===== src/rtl/shared_and_sched.sv =====
// shared_and_sched
// Round-robin scheduler that shares one LAT-stage pipelined bitwise-AND unit
// among NREQ requesters. At most one requester is granted per cycle. Each
// result comes back LAT cycles later, tagged with the one-hot ID of the
// requester that issued it.
//
// Ports
//   clock      in   sole clock, rising edge
//   reset      in   asynchronous, active-high reset
//   en         in   issue enable; low blocks new grants, in-flight ops drain
//   req_valid  in   [NREQ]        per-requester operand valid
//   req_a      in   [NREQ*WIDTH]  operand a, requester i at [i*WIDTH +: WIDTH]
//   req_b      in   [NREQ*WIDTH]  operand b, same packing as req_a
//   req_ready  out  [NREQ]        one-hot or zero grant (combinational)
//   rsp_valid  out  [NREQ]        one-hot or zero result tag, one-cycle pulse
//   rsp_y      out  [WIDTH]       a & b, zero when no response
//   idle       out                no operation in flight
//   ops_done   out  [CNTW]        delivered-result count, wraps
module shared_and_sched #(
   parameter int NREQ  = 4,
   parameter int WIDTH = 8,
   parameter int LAT   = 2,
   parameter int CNTW  = 16
) (
   input  logic                  clock,
   input  logic                  reset,
   input  logic                  en,
   input  logic [NREQ-1:0]       req_valid,
   input  logic [NREQ*WIDTH-1:0] req_a,
   input  logic [NREQ*WIDTH-1:0] req_b,
   output logic [NREQ-1:0]       req_ready,
   output logic [NREQ-1:0]       rsp_valid,
   output logic [WIDTH-1:0]      rsp_y,
   output logic                  idle,
   output logic [CNTW-1:0]       ops_done
);

   localparam int PW = (NREQ > 1) ? $clog2(NREQ) : 1;

   logic [PW-1:0]    r_ptr;
   logic             w_found;
   logic [PW-1:0]    w_gnt_idx;
   logic             w_take;
   logic [NREQ-1:0]  w_ready;
   logic [WIDTH-1:0] w_y;
   logic             w_busy;

   logic             r_vld_p [LAT];
   logic [NREQ-1:0]  r_id_p  [LAT];
   logic [WIDTH-1:0] r_y_p   [LAT];
   logic [CNTW-1:0]  r_ops;

   // Scan from r_ptr upward (wrapping) and pick the first valid requester.
   always_comb begin
      int            v_sum;
      logic [PW-1:0] v_idx;
      v_sum     = 0;
      v_idx     = '0;
      w_found   = 1'b0;
      w_gnt_idx = '0;
      for (int k = 0; k < NREQ; k++) begin
         v_sum = int'(r_ptr) + k;
         if (v_sum >= NREQ) begin
            v_sum = v_sum - NREQ;
         end
         v_idx = PW'(v_sum);
         if (!w_found && req_valid[v_idx]) begin
            w_found   = 1'b1;
            w_gnt_idx = v_idx;
         end
      end
   end

   assign w_take = en & w_found;

   // One-hot grant plus the AND of the granted requester's operands.
   always_comb begin
      w_ready = '0;
      w_y     = '0;
      for (int i = 0; i < NREQ; i++) begin
         if (w_gnt_idx == PW'(i)) begin
            w_ready[i] = w_take;
            w_y        = req_a[i*WIDTH +: WIDTH] & req_b[i*WIDTH +: WIDTH];
         end
      end
   end

   assign req_ready = w_ready;

   // Pointer moves just past the requester that transferred; holds otherwise.
   always_ff @(posedge clock or posedge reset) begin
      if (reset) begin
         r_ptr <= '0;
      end else if (w_take) begin
         r_ptr <= (w_gnt_idx == PW'(NREQ - 1)) ? '0 : w_gnt_idx + PW'(1);
      end
   end

   // ---- stage boundary: issue -> pipeline stage 1 .. LAT (control) ----
   always_ff @(posedge clock or posedge reset) begin
      if (reset) begin
         for (int s = 0; s < LAT; s++) begin
            r_vld_p[s] <= 1'b0;
         end
         r_ops <= '0;
      end else begin
         r_vld_p[0] <= w_take;
         for (int s = 1; s < LAT; s++) begin
            r_vld_p[s] <= r_vld_p[s-1];
         end
         if (r_vld_p[LAT-1]) begin
            r_ops <= r_ops + CNTW'(1);
         end
      end
   end

   // ---- stage boundary: issue -> pipeline stage 1 .. LAT (data) ----
   // Data carries no reset; every consumer is qualified by the stage valid.
   always_ff @(posedge clock) begin
      r_id_p[0] <= w_ready;
      r_y_p[0]  <= w_y;
      for (int s = 1; s < LAT; s++) begin
         r_id_p[s] <= r_id_p[s-1];
         r_y_p[s]  <= r_y_p[s-1];
      end
   end

   always_comb begin
      w_busy = 1'b0;
      for (int s = 0; s < LAT; s++) begin
         w_busy = w_busy | r_vld_p[s];
      end
   end

   assign rsp_valid = r_vld_p[LAT-1] ? r_id_p[LAT-1] : '0;
   assign rsp_y     = r_vld_p[LAT-1] ? r_y_p[LAT-1]  : '0;
   assign idle      = ~w_busy;
   assign ops_done  = r_ops;

endmodule


===== config.mk =====
export PLATFORM = ihp-sg13g2
export DESIGN_NAME = shared_and_sched
export DESIGN_NICKNAME = d
export VERILOG_FILES = /design/src/rtl/shared_and_sched.sv
export SDC_FILE = /design/constraint.sdc
export NUM_CORES = 1
export LEC_CHECK = 0
export BUFFER_PORTS_ARGS = -buffer_cell sg13g2_buf_1
export CORE_MARGIN = 30
export CORE_UTILIZATION = 43
export DETAILED_ROUTE_END_ITERATION = 8
export PLACE_DENSITY = 0.86
export SYNTH_ARGS = -nofsm -noshare
export SYNTH_HDL_FRONTEND = slang
export SYNTH_SLANG_ARGS = --single-unit

===== constraint.sdc =====
create_clock -name clock -period 1.4 [get_ports clock]
set_clock_uncertainty 0.2 [all_clocks]
set_input_delay 0.07 -clock clock [delete_from_list [all_inputs] [get_ports clock]]
set_output_delay 0.07 -clock clock [all_outputs]
set_load 0.01 [all_outputs]

==> flow_summary_export.csv, run 1 <==
group,metric,value,unit
worst_setup_path,rr_endpoint,"r_y_p[0][7]",
worst_setup_path,reg2reg_depth,8,
route,vias,2383,
yosys,synthCells,176,
hold_path,hold_path_startpoint,"r_y_p[0][7]",
route,route.metal4.wl,2.34,mm
yosys,synth.avg_cell_area,20.4,sq um
layout,drive_gt1_share,6.75,%
timing,slew_headroom,91.2,%
clocking,cts.clk_slew.worst_paths,0.05,ns
yosys,syn-cell-area,0.00359,sq mm
global_route,grt_pass1_vias,2174,
timing,finalCriticalPeriod,1.49,ns
timing,period_share,106,%
clocking,htreeDepth,3,
pwr,p_total,3.62,mW
hold_path,min_to,"r_y_p[0][15]",
placed_design,gp_congestion,0.605,
route,ant_nets,0,
timing,drv_fanout,0,
worst_setup_path,critical_path_class,"reg2out",
layout,multi_input_area,0.00131,sq mm
floorplanning,die_w,151,microns
placed_design,placed_cell_area,0.00455,sq mm
hold_path,hp-class,"reg2reg",
floorplanning,start_util,43.7,%
layout,area_growth,66.3,%
layout,fillerInstances,311,
pwr,power.leakage,201,nW
worst_setup_path,path_max_fanout,4,
worst_setup_path,worstSetupEndpointType,"output pin",
clocking,worstSkewPairLatency,0.23,ns
route,routed_via_density,5.96,
worst_setup_path,worstPathArrival,1.22,ns
flow_run,maxCapViolations,0,
status,status,"finished, violations left",
route,drcViolationCount,0,
floorplanning,placementRows,24,
pwr,ir_drop,5.69,mV
timing,rsz0062_at_grt,"yes",
route,metal2_length,7.56,mm
worst_setup_path,reg2reg_slack,-0.02,ns
layout,final-seq-area,0.00216,sq mm
timing,tightest_slew,0.221,ns
worst_setup_path,start_kind,"flop",
global_route,grt-ovfl-total,0,
floorplanning,die-height,151,microns
placed_design,dpl_worst_slack,0.0391,ns
clocking,clockBufferDepth,2,
global_route,grt_pass1_wl,18.9,mm
timing,hold_viol,0,
yosys,synth-seq-cells,44,
yosys,ys_warn_count,1,
global_route,grtUsageTotal,7.92,%
status,violations,"negative setup slack",
timing,whs,0.00487,ns
route,wl_per_cell,36.3,microns
global_route,antenna_found_initial,0,
layout,final_area,0.00598,sq mm
floorplanning,n_tap_cell,0,
route,drt_pass1_iterations,5,
timing,setup_viol,6,
yosys,post_synth_num_cell_types,26,
worst_setup_path,rr_startpoint,"r_ptr[1]",
placed_design,hpwl,7.49,mm
placed_design,port_buffers,103,
hold_path,holdPathStages,0,
floorplanning,die-area,0.0229,sq mm
timing,maxSlewViolCount,0,
layout,final_nets,469,
global_route,grt_max_degree,9,
timing,fmax,672,MHz
clocking,clock-sinks,44,
route,wl_metal3,4.60,mm
route,drt-initial-drc-count,255,
floorplanning,ios,104,
clocking,cts_inserted_buffers,9,
pwr,p_per_area,606,mW/mm^2
layout,utilization,72.6,%
clocking,cts_root_buf,"buf_4",
route,wirelength,14.5,mm
worst_setup_path,crit_required,1.13,ns
floorplanning,coreArea,0.00823,sq mm
layout,n_antenna_cell,0,
yosys,synth_seq_area_share,60.0,%
timing,setup_slack,-0.0871,ns
clocking,cts_tree,"built",
per-layer routing:
layer / global-route usage [%] / vias to the layer above / share of wire [%]
Metal1: - / 1039 / -
Metal2: 22.9 / 1120 / 52
Metal3: 8.59 / 219 / 32
Metal4: 2.21 / 5 / 16
Metal5: 0 / - / 0.17
stage by stage:
| step | TNS (ns) | instances |
|---|---|---|
| 2_1_floorplan | 0 | 199 |
| 3_3_place_gp | 0 | 308 |
| 3_5_place_dp | 0 | 308 |
| 4_1_cts | 0 | 396 |
| 5_1_grt | -0.845 | 400 |
| 6_report | -0.291 | 400 |
critical path: stages, from the launching register on:
cell and delay [ns]:
dfrbpq_2 0.22, buf_2 0.10, o21ai_1 0.11, a221oi_1 0.10, buf_2 0.11, nand2b_1 0.11, nor2_1 0.12, buf_2 0.12
worst max path at each step:
stage                 from           end  slack, ns  cells after the start
2_1_floorplan     r_ptr[1]  r_id_p[0][1]       0.05                      5
3_3_place_gp   ops_done[0]  ops_done[10]       0.11                      5
3_5_place_dp   ops_done[0]  ops_done[10]       0.04                      5
4_1_cts           r_ptr[1]  req_ready[1]      0.004                      6
5_1_grt           r_ptr[1]  req_ready[0]      -0.15                      7
6_report          r_ptr[1]  req_ready[0]      -0.09                      7
cell usage in the layout, fill, tap and decap left out, types with 3 or more instances in the layout:
master         instances
buf_1                111
dlygate4sd3_1         72
dfrbpq_1              43
nand2_1               37
tiehi                 24
inv_1                 20
and2_1                13
xnor2_1               10
buf_4                 10
mux4_1                 8
xor2_1                 7
nand3_1                6
nor2_1                 6
buf_2                  6
nor2_2                 4
nand4_1                3
nand2b_1               3
a21oi_1                3
sequential cells by signal (all words and copies together) (netlist names):
| register | count |
|---|---|
| ops_done | 16 |
| r_y_p | 16 |
| r_id_p | 8 |
| r_ptr | 2 |
| r_vld_p | 2 |
logic make-up (layout without fill, tap and decap cells):
family,Yosys count,in the layout,share of synthesized area (%)
flip-flops,44,44,60.0
other,1,24,0.202
multiplexers,9,9,8.99
AND/OR/NAND/NOR,78,78,18.1
AO/OA/AOI/OAI,7,7,1.92
XOR/XNOR,17,17,6.87
buffers and inverters,20,221,3.94
cells in the mapped netlist:
cell type	instances	area share (%)
o21ai_1	2	0.50
nand2_1	38	7.7
mux2_1	1	0.50
nor3_2	1	0.45
buf_8	1	0.66
and4_1	1	0.40
buf_2	1	0.25
xor2_1	7	2.8
tiehi	1	0.20
nor2_2	1	0.30
xnor2_1	10	4.0
nand3_1	6	1.5
nor4_1	1	0.30
and4_2	1	0.45
mux4_1	8	8.5
inv_1	16	2.4
nor2_1	9	1.8
nand4_1	3	0.91
a221oi_1	1	0.40
buf_4	1	0.40
nand2b_1	3	0.76
and2_1	13	3.3
nor3_1	1	0.25
dfrbpq_1	44	60
a21oi_1	4	1.0
buf_1	1	0.20
where the power goes:
group	internal [mW]	total (mW)	switching (mW)
clock network	0.245	0.542	0.296
registers	2.06	2.19	0.123
logic	0.500	0.895	0.395
repair_timing:
action,4_1_cts,5_1_grt
hold buffers,72,0
endpoints found under the hold margin,26,0
pin swaps,0,8
setup buffers,3,4
resized for setup,9,6
endpoints found under the setup margin,4,16
area by class of cell:
class / instances / share of cell area, %
timing repair buffer: 192 / 35.1
multi-input combinational: 111 / 21.9
tie: 24 / 2.91
inverter: 16 / 1.46
clock buffer: 9 / 2.19
sequential: 44 / 36.1
clock inverter: 4 / 0.364
No activity file was read; power rests on OpenSTA's default activity.
==> run 2, diff against run 1 <==
--- a/config.mk
+++ b/config.mk
@@ -7,9 +7,9 @@
 export LEC_CHECK = 0
 export BUFFER_PORTS_ARGS = -buffer_cell sg13g2_buf_1
 export CORE_MARGIN = 30
-export CORE_UTILIZATION = 43
+export CORE_UTILIZATION = 47
 export DETAILED_ROUTE_END_ITERATION = 8
-export PLACE_DENSITY = 0.86
+export PLACE_DENSITY = 0.89
 export SYNTH_ARGS = -nofsm -noshare
 export SYNTH_HDL_FRONTEND = slang
 export SYNTH_SLANG_ARGS = --single-unit
==> constraint.sdc (replaced) <==
create_clock -name clock -period 1.7 [get_ports clock]
set_clock_uncertainty 0.2 [all_clocks]
set_input_delay 0.085 -clock clock [delete_from_list [all_inputs] [get_ports clock]]
set_output_delay 0.085 -clock clock [all_outputs]
set_load 0.01 [all_outputs]
==> run 2 against run 1 <==
The run now ends clean. Combinational power fell by 22%. First-iteration DRC count fell by 8.6%. Routed wire length rose by 0.68%. Sequential share of layout area rose by 0.55 points. Critical path type unchanged.
==> flow_summary_export.csv, run 2 (synthesized netlist as in run 1, its figures left out) <==
group,metric,value,unit
worst_setup_path,worstSetupEndpointType,"output pin",
layout,final_nets,460,
worst_setup_path,crit_required,1.41,ns
hold_path,hold_path_startpoint,"r_y_p[0][3]",
clocking,worstSkewPairLatency,0.24,ns
pwr,power.leakage,166,nW
global_route,antenna_found_initial,1,
global_route,grt_pass1_vias,2174,
floorplanning,start_util,47.6,%
global_route,grt-ovfl-total,0,
pwr,p_total,2.95,mW
route,wl_per_cell,37.3,microns
worst_setup_path,rr_endpoint,"r_y_p[0][3]",
route,drt-initial-drc-count,233,
clocking,cts_tree,"built",
clocking,cts.clk_slew.worst_paths,0.05,ns
layout,fillerInstances,254,
floorplanning,die-height,147,microns
floorplanning,coreArea,0.00755,sq mm
timing,setup_viol,0,
worst_setup_path,start_kind,"flop",
route,routed_via_density,5.88,
timing,hold_viol,0,
flow_run,maxCapViolations,0,
placed_design,gp_congestion,0.611,
route,drt_pass1_iterations,4,
clocking,htreeDepth,3,
global_route,grtUsageTotal,8.44,%
placed_design,port_buffers,103,
hold_path,holdPathStages,0,
timing,maxSlewViolCount,0,
worst_setup_path,critical_path_class,"reg2out",
pwr,ir_drop,6.25,mV
clocking,clockBufferDepth,2,
route,drcViolationCount,0,
floorplanning,die-area,0.0217,sq mm
floorplanning,ios,104,
worst_setup_path,reg2reg_depth,6,
clocking,clock-sinks,44,
floorplanning,die_w,147,microns
worst_setup_path,worstPathArrival,1.34,ns
clocking,cts_inserted_buffers,9,
hold_path,hp-class,"reg2reg",
worst_setup_path,rr_startpoint,"r_ptr[1]",
placed_design,hpwl,7.66,mm
timing,tightest_slew,0.325,ns
timing,drv_fanout,0,
route,wirelength,14.6,mm
global_route,grt_max_degree,9,
floorplanning,placementRows,23,
clocking,cts_root_buf,"buf_4",
layout,drive_gt1_share,4.35,%
timing,whs,0.00136,ns
timing,slew_headroom,87.0,%
timing,fmax,615,MHz
route,ant_nets,0,
hold_path,min_to,"r_y_p[0][11]",
floorplanning,n_tap_cell,0,
layout,area_growth,63.7,%
layout,final_common_cell,"buf_1",
route,vias,2305,
status,status,"finished, final reports clean",
worst_setup_path,path_max_fanout,5,
global_route,grt_pass1_wl,18.5,mm
timing,finalCriticalPeriod,1.63,ns
pwr,p_per_area,502,mW/mm^2
timing,period_share,95.6,%
layout,final_cell_mix,"buf_1, dlygate4sd3_1, dfrbpq_1",
worst_setup_path,reg2reg_slack,0.13,ns
==> run 2: cell count changes in the layout (fill, tap and decap cells not counted), moves of 3 or more <==
cell / delta
nor2_2: -3
nor2_1: +3
buf_2: -3
buf_1: -5
==> run 2: layer usage <==
metal	GRT usage (%)	wire length, microns	vias up
Metal5	0	1	-
Metal2	23.4	7800	1079
Metal1	-	-	1018
Metal3	9.24	4470	206
Metal4	3.20	2350	2
==> run 2: where the power goes <==
group	total [mW]	switching, mW	internal (mW)
logic	0.695	0.307	0.389
clock network	0.456	0.254	0.202
registers	1.80	0.103	1.70
total	2.95	0.664	2.29
==> run 2: worst max-delay path by stage <==
| stage | slack, ns | from | depth (start not counted) | end |
|---|---|---|---|---|
| 2_1_floorplan | 0.35 | r_ptr[1] | 5 | r_id_p[0][1] |
| 3_3_place_gp | 0.32 | r_ptr[1] | 5 | r_y_p[0][5] |
| 3_5_place_dp | 0.20 | r_ptr[1] | 5 | r_y_p[0][1] |
| 4_1_cts | 0.17 | r_ptr[1] | 6 | req_ready[1] |
| 5_1_grt | -0.02 | r_ptr[1] | 6 | req_ready[1] |
| 6_report | 0.07 | r_ptr[1] | 7 | req_ready[0] |
==> run 2: repair_timing <==
item                                    CTS  global route
hold endpoints to repair                 24             0
hold buffers                             72             0
setup buffers                             1             1
pin swaps                                 1             0
resized for setup                         0             2
endpoints found under the setup margin    2             3
==> run 2: layout make-up <==
| cell class | count | area (sq um) | area share [%] |
|---|---|---|---|
| Timing Repair Buffer | 183 | 2020 | 34.3 |
| Multi-Input combinational cell | 111 | 1290 | 21.9 |
| Antenna cell | 1 | 5.44 | 0.0925 |
| Tie cell | 24 | 174 | 2.96 |
| Clock buffer | 9 | 131 | 2.22 |
| Clock inverter | 4 | 21.8 | 0.370 |
| Inverter | 16 | 87.1 | 1.48 |
| Sequential cell | 44 | 2160 | 36.6 |
==> run 2: through the flow <==
stage	cells	setup TNS, ns	util (%)	area, sq um	setup WS, ns
final	392	0	77.9	5880	0.0743
after global routing	392	-0.0451	77.9	5880	-0.0219
after CTS	390	0	77.7	5870	0.166
after detailed placement	304	0	60.0	4530	0.205
after global placement	304	0	60.0	4530	0.316
after floorplan	199	0	-	3760	0.350
==> run 2: worst max-delay path, cell delays in order, from the launching register on <==
cell,delay (ns)
dfrbpq_1,0.25
nand2_1,0.12
nor2_1,0.11
a221oi_1,0.06
buf_2,0.13
nand2b_1,0.15
nor2_1,0.15
buf_1,0.13
==> run 3, diff against run 2 <==
--- a/config.mk
+++ b/config.mk
@@ -8,6 +8,7 @@
 export BUFFER_PORTS_ARGS = -buffer_cell sg13g2_buf_1
 export CORE_MARGIN = 30
 export CORE_UTILIZATION = 47
+export CTS_BUF_LIST = sg13g2_buf_8 sg13g2_buf_16
 export DETAILED_ROUTE_END_ITERATION = 8
 export PLACE_DENSITY = 0.89
 export SYNTH_ARGS = -nofsm -noshare
==> run 3 against run 2 <==
Total power increased by 2.0%. Largest cell class unchanged. Combinational power decreased by 18%. Highest routed layer is now Metal4. Critical path type is now reg2reg. Worst setup slack improved by 0.17 ns. The run now ends with negative hold slack unresolved. Largest power group unchanged.
==> flow_summary_export.csv, run 3 (synthesized netlist as in run 1, its figures left out) <==
group,metric,value,unit
worst_setup_path,worstSetupEndpointType,"flop",
global_route,grt-ovfl-total,0,
layout,final_cell_mix,"buf_1, dfrbpq_1, nand2_1",
worst_setup_path,rr_startpoint,"r_ptr[1]",
clocking,cts_root_buf,"buf_8",
pwr,p_total,3.01,mW
global_route,grt_pass1_wl,13.1,mm
route,ant_nets,0,
timing,tightest_slew,0.286,ns
global_route,antenna_found_initial,0,
flow_run,maxCapViolations,0,
hold_path,hold_path_startpoint,"r_id_p[0][1]",
timing,fmax,686,MHz
timing,setup_viol,0,
layout,area_growth,40.7,%
layout,n_antenna_cell,0,
layout,fillerInstances,339,
floorplanning,die-height,147,microns
layout,final_nets,405,
clocking,clockBufferDepth,2,
route,wl_per_cell,28.1,microns
floorplanning,die_w,147,microns
hold_path,hp-class,"reg2reg",
timing,fin_setup_tns,0,ns
worst_setup_path,reg2reg_slack,0.24,ns
placed_design,gp_congestion,0.611,
clocking,cts_inserted_buffers,9,
timing,maxSlewViolCount,0,
pwr,power.leakage,194,nW
floorplanning,coreArea,0.00755,sq mm
worst_setup_path,reg2reg_depth,7,
global_route,metal4_usage,0.126,%
placed_design,port_buffers,103,
pwr,p_per_area,595,mW/mm^2
floorplanning,ios,104,
hold_path,holdPathStages,0,
global_route,grt.metal2_usage,16.7,%
clocking,cts_tree,"built",
clocking,cts.clk_slew.worst_paths,0.03,ns
route,vias,1694,
worst_setup_path,start_kind,"flop",
floorplanning,n_tap_cell,0,
floorplanning,start_util,47.6,%
route,drcViolationCount,0,
timing,drv_fanout,0,
timing,whs,-0.00154,ns
timing,slew_headroom,88.6,%
layout,multi_input_area,0.00129,sq mm
global_route,busiest_layer,"Metal2",
worst_setup_path,critical_path_class,"reg2reg",
floorplanning,placementRows,23,
layout,drive_gt1_share,4.46,%
placed_design,hpwl,7.66,mm
global_route,grtUsageTotal,5.82,%
clocking,worstSkewPairLatency,0.17,ns
clocking,htreeDepth,3,
worst_setup_path,worstPathArrival,1.31,ns
timing,period_share,85.8,%
pwr,ir_drop,4.22,mV
route,routed_via_density,5.04,
route,drt-initial-drc-count,100,
global_route,grt_max_degree,9,
layout,final_common_cell,"buf_1",
layout,final-seq-area,0.00216,sq mm
layout,final_area,0.00506,sq mm
status,status,"finished, violations left",
worst_setup_path,crit_required,1.55,ns
clocking,clock-sinks,44,
route,wirelength,9.45,mm
floorplanning,die-area,0.0217,sq mm
clocking,cts_resized,0,
placed_design,placed_cell_area,0.00453,sq mm
route,drt_pass1_iterations,4,
global_route,metal3_usage,7.53,%
worst_setup_path,path_max_fanout,8,
hold_path,min_to,"r_id_p[0][5]",
timing,finalCriticalPeriod,1.46,ns
worst_setup_path,rr_endpoint,"r_y_p[0][1]",
status,violations,"negative hold slack",
timing,rsz0062_at_grt,"no",
timing,hold_viol,1,
global_route,grt_pass1_vias,1692,
run 3: cell count changes in the layout (fill, tap and decap cells not counted), sizes merged:
cell / before / now
dlygate4sd3: 72 / 17
antennanp: 1 / 0
run 3: stage by stage:
stage	util (%)	worst slack (ns)	instances	hold WS [ns]
floorplan	-	0.350	199	-0.0164
global placement	60.0	0.316	304	-0.0156
detailed placement	60.0	0.205	304	-0.0158
CTS	67.0	0.240	336	0.000195
global route	67.0	0.164	336	0.00396
finish	67.0	0.242	336	-0.00154
run 3: repair_timing:
action / in CTS / in global routing
setup buffers: 2 / 0
hold buffers: 17 / 0
hold endpoints to repair: 14 / 0
setup endpoints to repair: 2 / 0
run 3: worst max path at each step:
stage / endpoint / cells past startpoint / start / slack [ns]
final: r_y_p[0][1] / 7 / r_ptr[1] / 0.24
after global routing: req_ready[1] / 6 / r_ptr[1] / 0.16
after CTS: req_ready[1] / 6 / r_ptr[1] / 0.24
after detailed placement: r_y_p[0][1] / 5 / r_ptr[1] / 0.20
after global placement: r_y_p[0][5] / 5 / r_ptr[1] / 0.32
after floorplan: r_id_p[0][1] / 5 / r_ptr[1] / 0.35
run 3: routing by layer:
layer   vias to the layer above  wire (microns)
Metal2                      741            5680
Metal4                        0             336
Metal1                      911               -
Metal5                        -               0
Metal3                       42            3430
run 3: layout make-up:
type                       count  share of cell area (%)
timing repair buffer         128                    22.1
sequential                    44                    42.6
tie                           24                    3.44
clock buffer                   9                    4.20
multi-input combinational    111                    25.5
clock inverter                 4                   0.430
inverter                      16                    1.72
run 3: power by group:
part           switching (mW)  internal (mW)  total [mW]
logic                   0.238          0.331       0.569
clock network           0.259          0.396       0.655
registers              0.0828           1.70        1.79
run 3: critical path, stage by stage, from the launching register on:
cell and delay, ns:
dfrbpq_1 0.22, mux2_1 0.19, a221oi_1 0.15, buf_2 0.13
buf_1 0.14, buf_8 0.12, mux4_1 0.14, inv_1 0.04
